## config.mk

```make
export PLATFORM = ihp-sg13g2
export DESIGN_NAME = movavg_norm
export DESIGN_NICKNAME = d
export VERILOG_FILES = /design/src/rtl/movavg_pkg.sv /design/src/rtl/movavg_fifo.sv /design/src/rtl/movavg_norm.sv
export SDC_FILE = /design/constraint.sdc
export NUM_CORES = 1
export LEC_CHECK = 0
export BUFFER_PORTS_ARGS = -buffer_cell sg13g2_buf_2
export CORE_ASPECT_RATIO = 1.4
export CORE_UTILIZATION = 50
export CTS_CLUSTER_SIZE = 5
export DETAILED_ROUTE_END_ITERATION = 8
export HOLD_SLACK_MARGIN = 0.02
export PLACE_DENSITY = 0.79
export SLEW_MARGIN = 20
export SYNTH_ARGS = -nofsm -noshare
export SYNTH_HDL_FRONTEND = slang
export SYNTH_SLANG_ARGS = --single-unit
```

## constraint.sdc

```tcl
create_clock -name clk -period 1.35 [get_ports clk]
set_clock_uncertainty 0.05 [all_clocks]
set_input_delay 0.135 -clock clk [delete_from_list [all_inputs] [get_ports clk]]
set_output_delay 0.135 -clock clk [all_outputs]
set_load 0.02 [all_outputs]
```

## src/rtl/movavg_pkg.sv

```systemverilog
// Shared constants and types for the 4-tap moving-sum datapath.
// Used by the upstream sum stage and the normalising output stage.
package movavg_pkg;
  localparam int SUM_W = 64;
  localparam int NTAPS = 4;
  localparam int WARMUP_SAMPLES = NTAPS - 1;
  localparam int NORM_SHIFT = 2;

  typedef logic [SUM_W-1:0] sum_t;
endpackage

```

## src/rtl/movavg_fifo.sv

```systemverilog
// Small synchronous FIFO with occupancy count.
// Head data reads as zero while the FIFO is empty.
module movavg_fifo #(
  parameter int DEPTH = 4,
  parameter int W = 64,
  localparam int LW = $clog2(DEPTH + 1),
  localparam int PW = $clog2(DEPTH)
) (
  input  logic          clk,
  input  logic          reset,
  input  logic          push,
  input  logic          pop,
  input  logic [W-1:0]  wdata,
  output logic [W-1:0]  rdata,
  output logic [LW-1:0] level,
  output logic          full,
  output logic          empty
);
  logic [W-1:0]  mem [DEPTH];
  logic [PW-1:0] wr_ptr;
  logic [PW-1:0] rd_ptr;

  assign empty = (level == '0);
  assign full = (level == LW'(DEPTH));
  assign rdata = empty ? '0 : mem[rd_ptr];

  // Storage array; contents are don't-care until written.
  always_ff @(posedge clk) begin
    if (push) mem[wr_ptr] <= wdata;
  end

  // Pointer and occupancy bookkeeping; pointers wrap naturally.
  always_ff @(posedge clk) begin
    if (reset) begin
      wr_ptr <= '0;
      rd_ptr <= '0;
      level <= '0;
    end else begin
      if (push) wr_ptr <= wr_ptr + PW'(1);
      if (pop) rd_ptr <= rd_ptr + PW'(1);
      unique case ({push, pop})
        2'b10: level <= level + LW'(1);
        2'b01: level <= level - LW'(1);
        default: level <= level;
      endcase
    end
  end
endmodule

```

## src/rtl/movavg_norm.sv

```systemverilog
// Divide-by-4 normaliser with warm-up suppression, output FIFO
// and drop statistics for the non-stallable moving-sum stage.
module movavg_norm
  import movavg_pkg::*;
#(
  parameter int DEPTH = 4,
  parameter int ROUND = 0,
  parameter int DROP_WARMUP = 1,
  localparam int LW = $clog2(DEPTH + 1)
) (
  input  logic          clk,
  input  logic          reset,
  input  sum_t          sum_in,
  input  logic          sum_valid,
  output sum_t          avg_out,
  output logic          avg_valid,
  input  logic          avg_ready,
  output logic [LW-1:0] level,
  output logic [15:0]   drop_cnt,
  output logic          overflow,
  input  logic          clr_stat
);
  logic [1:0]       warm;
  logic             warm_ok;
  logic [SUM_W:0]   ext;
  sum_t             norm;
  logic             pop;
  logic             push;
  logic             drop;
  logic             full;
  logic             empty;

  assign warm_ok = (DROP_WARMUP == 0) || (warm == 2'(WARMUP_SAMPLES));
  assign ext = {1'b0, sum_in} + (SUM_W+1)'(ROUND != 0 ? 2 : 0);
  assign norm = SUM_W'(ext >> NORM_SHIFT);
  assign avg_valid = !empty;
  assign pop = avg_valid && avg_ready;
  assign push = sum_valid && warm_ok && (!full || pop);
  assign drop = sum_valid && warm_ok && full && !pop;

  movavg_fifo #(
    .DEPTH(DEPTH),
    .W(SUM_W)
  ) u_fifo (
    .clk(clk),
    .reset(reset),
    .push(push),
    .pop(pop),
    .wdata(norm),
    .rdata(avg_out),
    .level(level),
    .full(full),
    .empty(empty)
  );

  // Warm-up counter tracks upstream tap fill; saturates once primed.
  always_ff @(posedge clk) begin
    if (reset) warm <= '0;
    else if (sum_valid && warm != 2'(WARMUP_SAMPLES)) warm <= warm + 2'd1;
  end

  // Drop statistics; a drop in the clear cycle lands after the clear.
  always_ff @(posedge clk) begin
    if (reset) begin
      drop_cnt <= '0;
      overflow <= 1'b0;
    end else begin
      if (drop) begin
        overflow <= 1'b1;
        if (clr_stat) drop_cnt <= 16'd1;
        else if (drop_cnt != 16'hFFFF) drop_cnt <= drop_cnt + 16'd1;
      end else if (clr_stat) begin
        drop_cnt <= '0;
        overflow <= 1'b0;
      end
    end
  end
endmodule

```

### Word level (Yosys, flattened, before mapping)

Memories as Yosys holds them, arrays and structs flattened. A register that Yosys moved wholly into a read port is not among the register bits.
Index checks and enable logic that the tools add are counted.

| word-level totals | value |
|---|---|
| flip-flop bits (word level) | 26 |
| bits in writable memories | 248 |
| input port bits | 69 |
| output and inout port bits | 85 |
| word-level logic and storage cells | 46 |
| memories | 1 |

Memories:

| memory | depth | width | read ports | clocked after Yosys merged registers in | wr ports | line | RTL |
|---|---|---|---|---|---|---|---|
| u_fifo.mem | 4 | 62 | 1 | 1 | 1 | movavg_fifo.sv:19 | `logic [W-1:0] mem [DEPTH];` |

| operators by class | value |
|---|---|
| $add $sub $neg | 6 |
| equal/unequal tests | 6 |
| multiplexer cells | 12 |
| reductions and logical operators | 15 |

Operators by type and width:

| cell | count |
|---|---|
| two-way mux 16 bit | 4 |
| two-way mux 64 bit | 1 |
| adder 16 x 1 -> 16 bit (second input constant) | 1 |
| != test 16 bit (second input constant) | 1 |
| adder 2 x 1 -> 2 bit (second input constant) | 3 |
| logical AND 1 bit | 6 |
| one-hot mux 3 bit (2 select lines) | 1 |
| nonzero test 2 bit | 3 |
| == test 2 bit (second input constant) | 2 |
| two-way mux 1 bit | 4 |
| two-way mux 2 bit | 2 |
| adder 3 x 1 -> 3 bit (second input constant) | 1 |
| == test 3 bit (second input constant) | 1 |
| zero test 1 bit | 3 |
| zero test 3 bit | 1 |
| subtractor 3 x 1 -> 3 bit (second input constant) | 1 |
| == test 2 x 1 -> 1 bit (second input constant) | 1 |
| != test 2 bit (second input constant) | 1 |
| AND reduction 2 bit | 1 |
| logical OR 1 bit | 1 |

### Longest topological paths before layout

Gate-level depths: netlist of run 1.

| depth | value |
|---|---|
| word-level depth | 7 |
| mapped depth | 7 |
| gate-level depth less buffers | 4 |

### Hierarchy

A second synthesis of run 1 with hierarchy kept.

| second synthesis, totals | value |
|---|---|
| cells, all modules | 860 |
| area, all modules | 24697.5 um^2 |

Modules (own cells, without submodules):

| module | instances | cells an instance | area an instance (um^2) | sequential area each (um^2) |
|---|---|---|---|---|
| movavg_fifo | 1 | 737 | 22772.5 | 12982.0 |
| movavg_norm | 1 | 123 | 1925.0 | 930.8 |

### Worst setup path before layout of run 1

No wires, ideal clock.

| path | value |
|---|---|
| path kind | flip-flop to flip-flop |
| from | register u_fifo.level[2] |
| to | register drop_cnt[12] |
| library setup time | 122 ps |
| arrival | 1050 ps |
| required time | 1178 ps |
| path slack | 128 ps |
| stages on the path, launching flop included | 7 |
| buffers on the path | 2 |
| clock period less this slack | 1222 ps |
| cell sequence | dfrbpq_1 -> buf_8 -> nor2b_2 -> nand3_1 -> buf_4 -> nor4_2 -> mux2_1 |

| on the way | value |
|---|---|
| cells in the longest elaborated chain, start to end | 7 |
| elaborated cells between the ends (all ways) | 10 |
| those cells by class | eq/ne (1); mux (1); reduce/logical (8) |

Ends and longest elaborated chain:

| element | line | RTL |
|---|---|---|
| start: declaration | movavg_fifo.sv:15 | `output logic [LW-1:0] level,` |
| start signal: assignment | movavg_fifo.sv:42 | `2'b10: level <= level + LW'(1);` |
| start signal: assignment | movavg_fifo.sv:43 | `2'b01: level <= level - LW'(1);` |
| start signal: assignment | movavg_fifo.sv:44 | `default: level <= level;` |
| zero test 3 bit | movavg_fifo.sv:23 | `assign empty = (level == '0);` |
| zero test 1 bit | movavg_norm.sv:36 | `assign avg_valid = !empty;` |
| logical AND 1 bit | movavg_norm.sv:37 | `assign pop = avg_valid && avg_ready;` |
| zero test 1 bit | movavg_norm.sv:39 | `assign drop = sum_valid && warm_ok && full && !pop;` |
| logical AND 1 bit (*) | movavg_norm.sv:39 |  |
| nonzero test 2 bit (no line) | - |  |
| AND reduction 2 bit (no line) | - |  |
| end signal: assignment | movavg_norm.sv:71 | `else if (drop_cnt != 16'hFFFF) drop_cnt <= drop_cnt + 16'd1;` |
| end: declaration | movavg_norm.sv:19 | `output logic [15:0] drop_cnt,` |

Every way passes the cells marked *; elsewhere a longest branch is shown, timed or not.
A chain may end at the register's enable or synchronous reset.

==> flow_metrics.env, run 1 <==
export IMPL_status="complete, but fails checks"
export IMPL_violations="negative setup slack"
export IMPL_drt_pass1_iter_count=4
export IMPL_relSlewSlack_pct=90.3
export IMPL_start_util_pct=50.7
export IMPL_drv_cap=0
export IMPL_worstRegToRegCells=6
export IMPL_share_seq_of_total_power_pct=53.2
export IMPL_critPathLaunchType="flip-flop"
export IMPL_finish_instance_area_um2=32900
export IMPL_fin_crit_ps=1420
export IMPL_overflow=0
export IMPL_synthFlopType="dfrbpq_1"
export IMPL_synth_area_leader_cell="dfrbpq_1"
export IMPL_power_net_switching_uw=3440
export IMPL_clkPwrFrac_pct=40.9
export IMPL_synthCells=861
export IMPL_numCtsBuffers=65
export IMPL_io_pins=154
export IMPL_cp_max_fo=8
export IMPL_grt_use_total_pct=9.09
export IMPL_cts_root_buf="buf_8"
export IMPL_areaGrowthSynthToFinish_pct=40.1
export IMPL_viasPerCell=5.59
export IMPL_setup_viol=47
export IMPL_final_util_pct=71.1
export IMPL_antenna_cells=0
export IMPL_comb_power_share_pct=5.8
export IMPL_synth_cell_types=38
export IMPL_finalNonFillerCells=1480
export IMPL_grt_pass1_vias=9076
export IMPL_regToRegSetupSlack_ps=50
export IMPL_critical_path_class="flip-flop to primary output"
export IMPL_fin_setup_tns_ps=-987
export IMPL_yosys_top_cells_area="dfrbpq_1 58%, mux2_1 20%, mux4_1 10%, buf_8 2.8%, and2_1 2.7%"
export IMPL_dp_cells=1329
export IMPL_drt_initial_drc_count=393
export IMPL_synth_seq_cells=276
export IMPL_grt_setup_unrepaired="yes"
export IMPL_power_leakage_uw=1.20
export IMPL_clk_latency_ps=330
export IMPL_die_area_um2=63600
export IMPL_grt_pass1_wl_mm=67.1
export IMPL_period_share_pct=105
export IMPL_core_area_um2=46300
export IMPL_drv_fanout=0
export IMPL_hp_class="input pin to flip-flop"
export IMPL_antenna_left=0
export IMPL_taps=0
export IMPL_place_area_um2=26900
export IMPL_hold_violations=0
export IMPL_ys_seq_area_share_pct=57.6
export IMPL_p_per_area_nw_per_um2=690
export IMPL_peakVddDrop_uv=8120
export IMPL_r2r_end="drop_cnt[5]$_SDFFE_PP0P_"
export IMPL_fin_ws_ps=-69.2
export IMPL_cp_arrival_ps=1230
export IMPL_drc=0
export IMPL_dp_worst_setup_slack_ps=28.4
export IMPL_gp_congestion=0.517
export IMPL_clk_path_buf_depth=3
export IMPL_swShare_pct=15.2
export IMPL_place_hpwl_mm=30.2
export IMPL_drive_gt1_share_pct=24.3
export IMPL_fmax_ghz=0.705
export IMPL_chipHeight_um=291
export IMPL_cts_tree="done"
export IMPL_num_rows=67
export IMPL_synth_area_um2=23500
export IMPL_timing_critical_path_required_ps=1160
export IMPL_via_count=8280
export IMPL_yosysMostFrequentCell="dfrbpq_1"
export IMPL_clk_pin_slew_worst_paths_ps=20
export IMPL_avgSynthCellArea_um2=27.3
export IMPL_regToRegStartpoint="u_fifo.level[2]$_SDFFE_PP0P_"
export IMPL_cts_sinks=276
export IMPL_nets=1549
export IMPL_yosys_warnings=1
export IMPL_post_drt_wl_per_cell_um=30.8
export IMPL_internal_power_uw=19300
export IMPL_slew_violations=0
export IMPL_synth_top_area_share_pct=57.6
export IMPL_wirelength_mm=45.6
export IMPL_antenna_found_initial=0
export IMPL_die_w_um=218
export IMPL_htreeDepth=3
export IMPL_grt_max_degree=9
export IMPL_endpoint="avg_out[11]"
export IMPL_synthTopCellsByCount="276 x dfrbpq_1, 255 x mux2_1, 69 x and2_1"
export IMPL_max_slew_worst_pin_slew_ps=244
export IMPL_io_buffers=149
export IMPL_worst_setup_path_end_kind="primary output"
[cells by family after synthesis]
logic type | synth area share [%]
DFF | 57.6
buffers and inverters | 4.73
muxes | 29.8
AOI/OAI and AO/OA | 1.06
and+or+nand+nor | 6.53
xor gates and xnor gates | 0.309
other | 0.0618
[flip-flops by register name, indices dropped and copies added (netlist names), named ones only]
signal	count
overflow	1
u_fifo.level	3
warm	2
u_fifo.rd_ptr	2
u_fifo.mem	248
u_fifo.wr_ptr	2
drop_cnt	16
[through the flow]
| stage | hold WS [ps] | power [uW] |
|---|---|---|
| after detailed placement | 257 | 13300 |
| after floorplan | 201 | 13000 |
| after global routing | 30.9 | 23200 |
| after CTS | 20.2 | 22700 |
| after global placement | 254 | 13200 |
| final | 46.7 | 22700 |
[layout make-up]
class	count	area (um2)
fill	1706	13400
multi-input combinational	503	8910
sequential	276	13500
inverter	11	59.9
tie	278	2020
timing repair buffer	345	5620
clock buffer	66	2780
clock inverter	1	5.44
[placed cells by master, fill, tap and decap left out, types with 3 or more instances in the layout]
| cell | instances |
|---|---|
| buf_2 | 103 |
| mux2_1 | 255 |
| nor4_2 | 5 |
| buf_1 | 39 |
| and2_1 | 37 |
| o21ai_1 | 5 |
| nor4_1 | 3 |
| nand2_1 | 9 |
| dfrbpq_1 | 271 |
| nor2_1 | 24 |
| dlygate4sd3_1 | 65 |
| dfrbpq_2 | 5 |
| and2_2 | 32 |
| buf_16 | 69 |
| inv_1 | 12 |
| mux4_1 | 62 |
| buf_4 | 22 |
| nand3b_1 | 5 |
| nand3_1 | 12 |
| a221oi_1 | 5 |
| nand2b_1 | 6 |
| tiehi | 276 |
| a21oi_1 | 10 |
| buf_8 | 113 |
| nor3_1 | 4 |
| and4_2 | 3 |
| xnor2_1 | 3 |
| nand4_1 | 4 |
[metal layers]
layer | up-vias | routed length, um | GRT usage, %
Metal1 | 4388 | - | -
Metal3 | 127 | 17400 | 12.8
Metal2 | 3763 | 27000 | 24.6
Metal5 | - | 1 | 0
Metal4 | 2 | 1120 | 0.290
[power groups by stage]
stage          clock network (uW)  registers (uW)  logic [uW]
2_1_floorplan                   0           12100         899
3_3_place_gp                    0           12100        1100
3_5_place_dp                    0           12200        1120
4_1_cts                      9320           12100        1270
5_1_grt                      9680           12100        1430
6_report                     9300           12100        1330
[worst min-delay path by stage]
stage,startpoint,endpoint,slack [ps],cells after the start
after floorplan,sum_valid,warm[0]$_SDFFE_PP0P_,200,2
after global placement,overflow$_SDFFE_PP0P_,overflow$_SDFFE_PP0P_,250,2
after detailed placement,overflow$_SDFFE_PP0P_,overflow$_SDFFE_PP0P_,260,2
after CTS,avg_ready,u_fifo.level[0]$_SDFFE_PP0P_,20,4
after global routing,avg_ready,u_fifo.level[0]$_SDFFE_PP0P_,30,4
final,avg_ready,u_fifo.level[0]$_SDFFE_PP0P_,50,4
[repair_timing]
action | in CTS | in global routing
gates cloned | 0 | 0
endpoints found under the setup margin | 62 | 283
hold buffers | 65 | 0
resized for setup | 106 | 133
hold endpoints to repair | 253 | 0
setup buffers | 10 | 12
pin swaps | 22 | 38
[worst max-delay path, cell delays in order, from the launching register on]
cell and delay (ps):
dfrbpq_2 250, buf_16 120, buf_16 90, mux4_1 250, and2_2 120, buf_8 80
(Power assumes the default switching activity.)
==> inputs of run 2 (changes only) <==
Clock period 1.35 ns to 1.4 ns, I/O delays scaled along.
==> run 2 against run 1 <==
Largest power group unchanged. The flow still finishes with violations (negative setup slack). Hold slack better by 220 ps. Cell area is 2.7% lower. First-iteration DRC count is 12% higher. Global-route usage is 0.19 points lower. Final cell count is 0.74% lower. Power is 3.7% lower. Clock power is 3.8% lower. Count of clock-buffer cells in the layout stayed put. Sequential cell count stayed put. Die area stayed put. Sequential power is 3% lower.
==> flow_metrics.env, run 2 (synthesis results as in run 1) <==
export IMPL_viasPerCell=5.63
export IMPL_internal_power_uw=18600
export IMPL_regToRegStartpoint="u_fifo.level[2]$_SDFFE_PP0P_"
export IMPL_period_share_pct=101
export IMPL_grt_pass1_vias=9099
export IMPL_status="complete, but fails checks"
export IMPL_grt_setup_unrepaired="yes"
export IMPL_io_buffers=149
export IMPL_crit_path_max_incr_delay_ps=230
export IMPL_drt_pass1_iter_count=4
export IMPL_finalPower_uw=21900
export IMPL_cpMostUsedCell="buf_16"
export IMPL_grt_max_degree=9
export IMPL_core_area_um2=46300
export IMPL_finish_instance_area_um2=32000
export IMPL_wl_metal3_mm=17.5
export IMPL_critical_path_class="flip-flop to primary output"
export IMPL_path_cells="buf_8 -> or3_2 -> buf_16 -> buf_16 -> and2_1 -> buf_2"
export IMPL_cts_root_buf="buf_8"
export IMPL_swShare_pct=15.1
export IMPL_die_area_um2=63600
export IMPL_clk_path_buf_depth=3
export IMPL_critPathSlowestCell="or3_2"
export IMPL_critPathLaunch="u_fifo.level[0]$_SDFFE_PP0P_"
export IMPL_start_util_pct=50.7
export IMPL_layout_common_cells="276 x tiehi, 272 x dfrbpq_1, 255 x mux2_1"
export IMPL_top_register="u_fifo.mem"
export IMPL_grt_use_total_pct=8.91
export IMPL_relSlewSlack_pct=88.4
export IMPL_antenna_found_initial=0
export IMPL_place_area_um2=26800
export IMPL_fmax_ghz=0.710
export IMPL_areaGrowthSynthToFinish_pct=36.4
export IMPL_io_pins=154
export IMPL_dr_wl_metal4_um=859
export IMPL_numCtsBuffers=65
export IMPL_top_regs="u_fifo.mem x248, drop_cnt x16, u_fifo.level x3"
export IMPL_hp_class="flip-flop to flip-flop"
export IMPL_dp_cells=1326
export IMPL_grt_pass1_wl_mm=66.2
export IMPL_p_per_area_nw_per_um2=683
export IMPL_wirelength_mm=44.2
export IMPL_nets=1538
export IMPL_power_leakage_uw=1.22
export IMPL_wl_metal2_mm=25.8
export IMPL_chipHeight_um=291
export IMPL_comb_power_share_pct=5.8
export IMPL_num_rows=67
export IMPL_drive_gt1_share_pct=22.6
export IMPL_place_hpwl_mm=30.1
export IMPL_worst_setup_path_end_kind="primary output"
export IMPL_drv_fanout=0
export IMPL_slew_violations=0
export IMPL_hold_violations=0
export IMPL_setup_viol=3
export IMPL_drc=0
export IMPL_via_count=8270
export IMPL_drt_initial_drc_count=441
export IMPL_cp_arrival_ps=1220
export IMPL_htreeDepth=3
export IMPL_taps=0
export IMPL_clkPwrFrac_pct=40.9
export IMPL_clk_latency_ps=330
export IMPL_power_net_switching_uw=3300
export IMPL_clk_pin_slew_worst_paths_ps=20
export IMPL_largest_register_ff_count=248
export IMPL_final_common_cell="tiehi"
export IMPL_share_seq_of_total_power_pct=53.3
export IMPL_critPathLaunchType="flip-flop"
export IMPL_violations="negative setup slack"
export IMPL_antenna_cells=0
export IMPL_cp_max_fo=7
export IMPL_post_drt_wl_per_cell_um=30.1
export IMPL_overflow=0
export IMPL_gp_congestion=0.518
export IMPL_max_slew_worst_pin_slew_ps=291
export IMPL_finalNonFillerCells=1469
export IMPL_cts_sinks=276
export IMPL_die_w_um=218
export IMPL_peakVddDrop_uv=9310
export IMPL_antenna_left=0
export IMPL_timing_critical_path_required_ps=1210
export IMPL_drv_cap=0
export IMPL_cts_tree="done"
export IMPL_fin_crit_ps=1410
export IMPL_min_from="u_fifo.mem[1][35]$_DFFE_PP_"
export IMPL_fin_ws_ps=-7.46
-- run 2: cell count changes in the layout (fill, tap and decap cells not counted), sizes merged --
cell and delta:
buf -13, dlygate4sd3 +2
-- run 2: cell type report --
type	instances	area, um2
Clock buffer	66	2780
Clock inverter	1	5.44
Fill cell	1832	14300
Inverter	11	59.9
Multi-Input combinational cell	503	8890
Sequential cell	276	13500
Tie cell	278	2020
Timing Repair Buffer	334	4760
-- run 2: path summary, 6_finish.rpt --
kind	to	slack (ps)	cells after the start
worst max register to register	drop_cnt[6]$_SDFFE_PP0P_	30	7
worst min-delay path	u_fifo.mem[1][35]$_DFFE_PP_	260	1
worst min register to register	u_fifo.mem[1][35]$_DFFE_PP_	260	1
worst max-delay path	avg_out[22]	-7	6
-- run 2: per-layer routing --
layer / global-route usage (%) / part of all wire, % / vias to the layer above
Metal5: 0 / 0.016 / -
Metal2: 23.6 / 58 / 3773
Metal1: - / - / 4372
Metal3: 13.1 / 40 / 121
Metal4: 0.0414 / 1.9 / 4
-- run 2: metrics by stage --
step	hold slack (ps)	setup slack, ps	util (%)	TNS (ps)
after floorplan	206	178	-	0
after global placement	245	80.2	57.9	0
after detailed placement	259	53.8	57.9	0
after CTS	267	-40.0	68.1	-1160
after global routing	272	-109	69.2	-5060
final	265	-7.46	69.2	-10.7
-- run 2: timing repair --
action | 4_1_cts | 5_1_grt
setup endpoints to repair | 62 | 155
pin swaps | 2 | 3
hold endpoints to repair | 254 | 0
gates resized for setup | 96 | 58
hold buffers | 67 | 0
setup buffers | 6 | 3
-- run 2: critical path, delay by kind of cell (launching register included) --
family | cells | cell delay, ps
DFF | 1 | 190
and+or+nand+nor | 2 | 310
buffers and inverters | 4 | 380
-- run 2: power groups by stage --
| stage | combinational [uW] | sequential, uW | clock (uW) |
|---|---|---|---|
| 3_5_place_dp | 1090 | 11700 | 0 |
| 6_report | 1270 | 11700 | 8950 |
| 5_1_grt | 1370 | 11700 | 9340 |
| 2_1_floorplan | 867 | 11600 | 0 |
| 4_1_cts | 1230 | 11600 | 9000 |
| 3_3_place_gp | 1060 | 11700 | 0 |
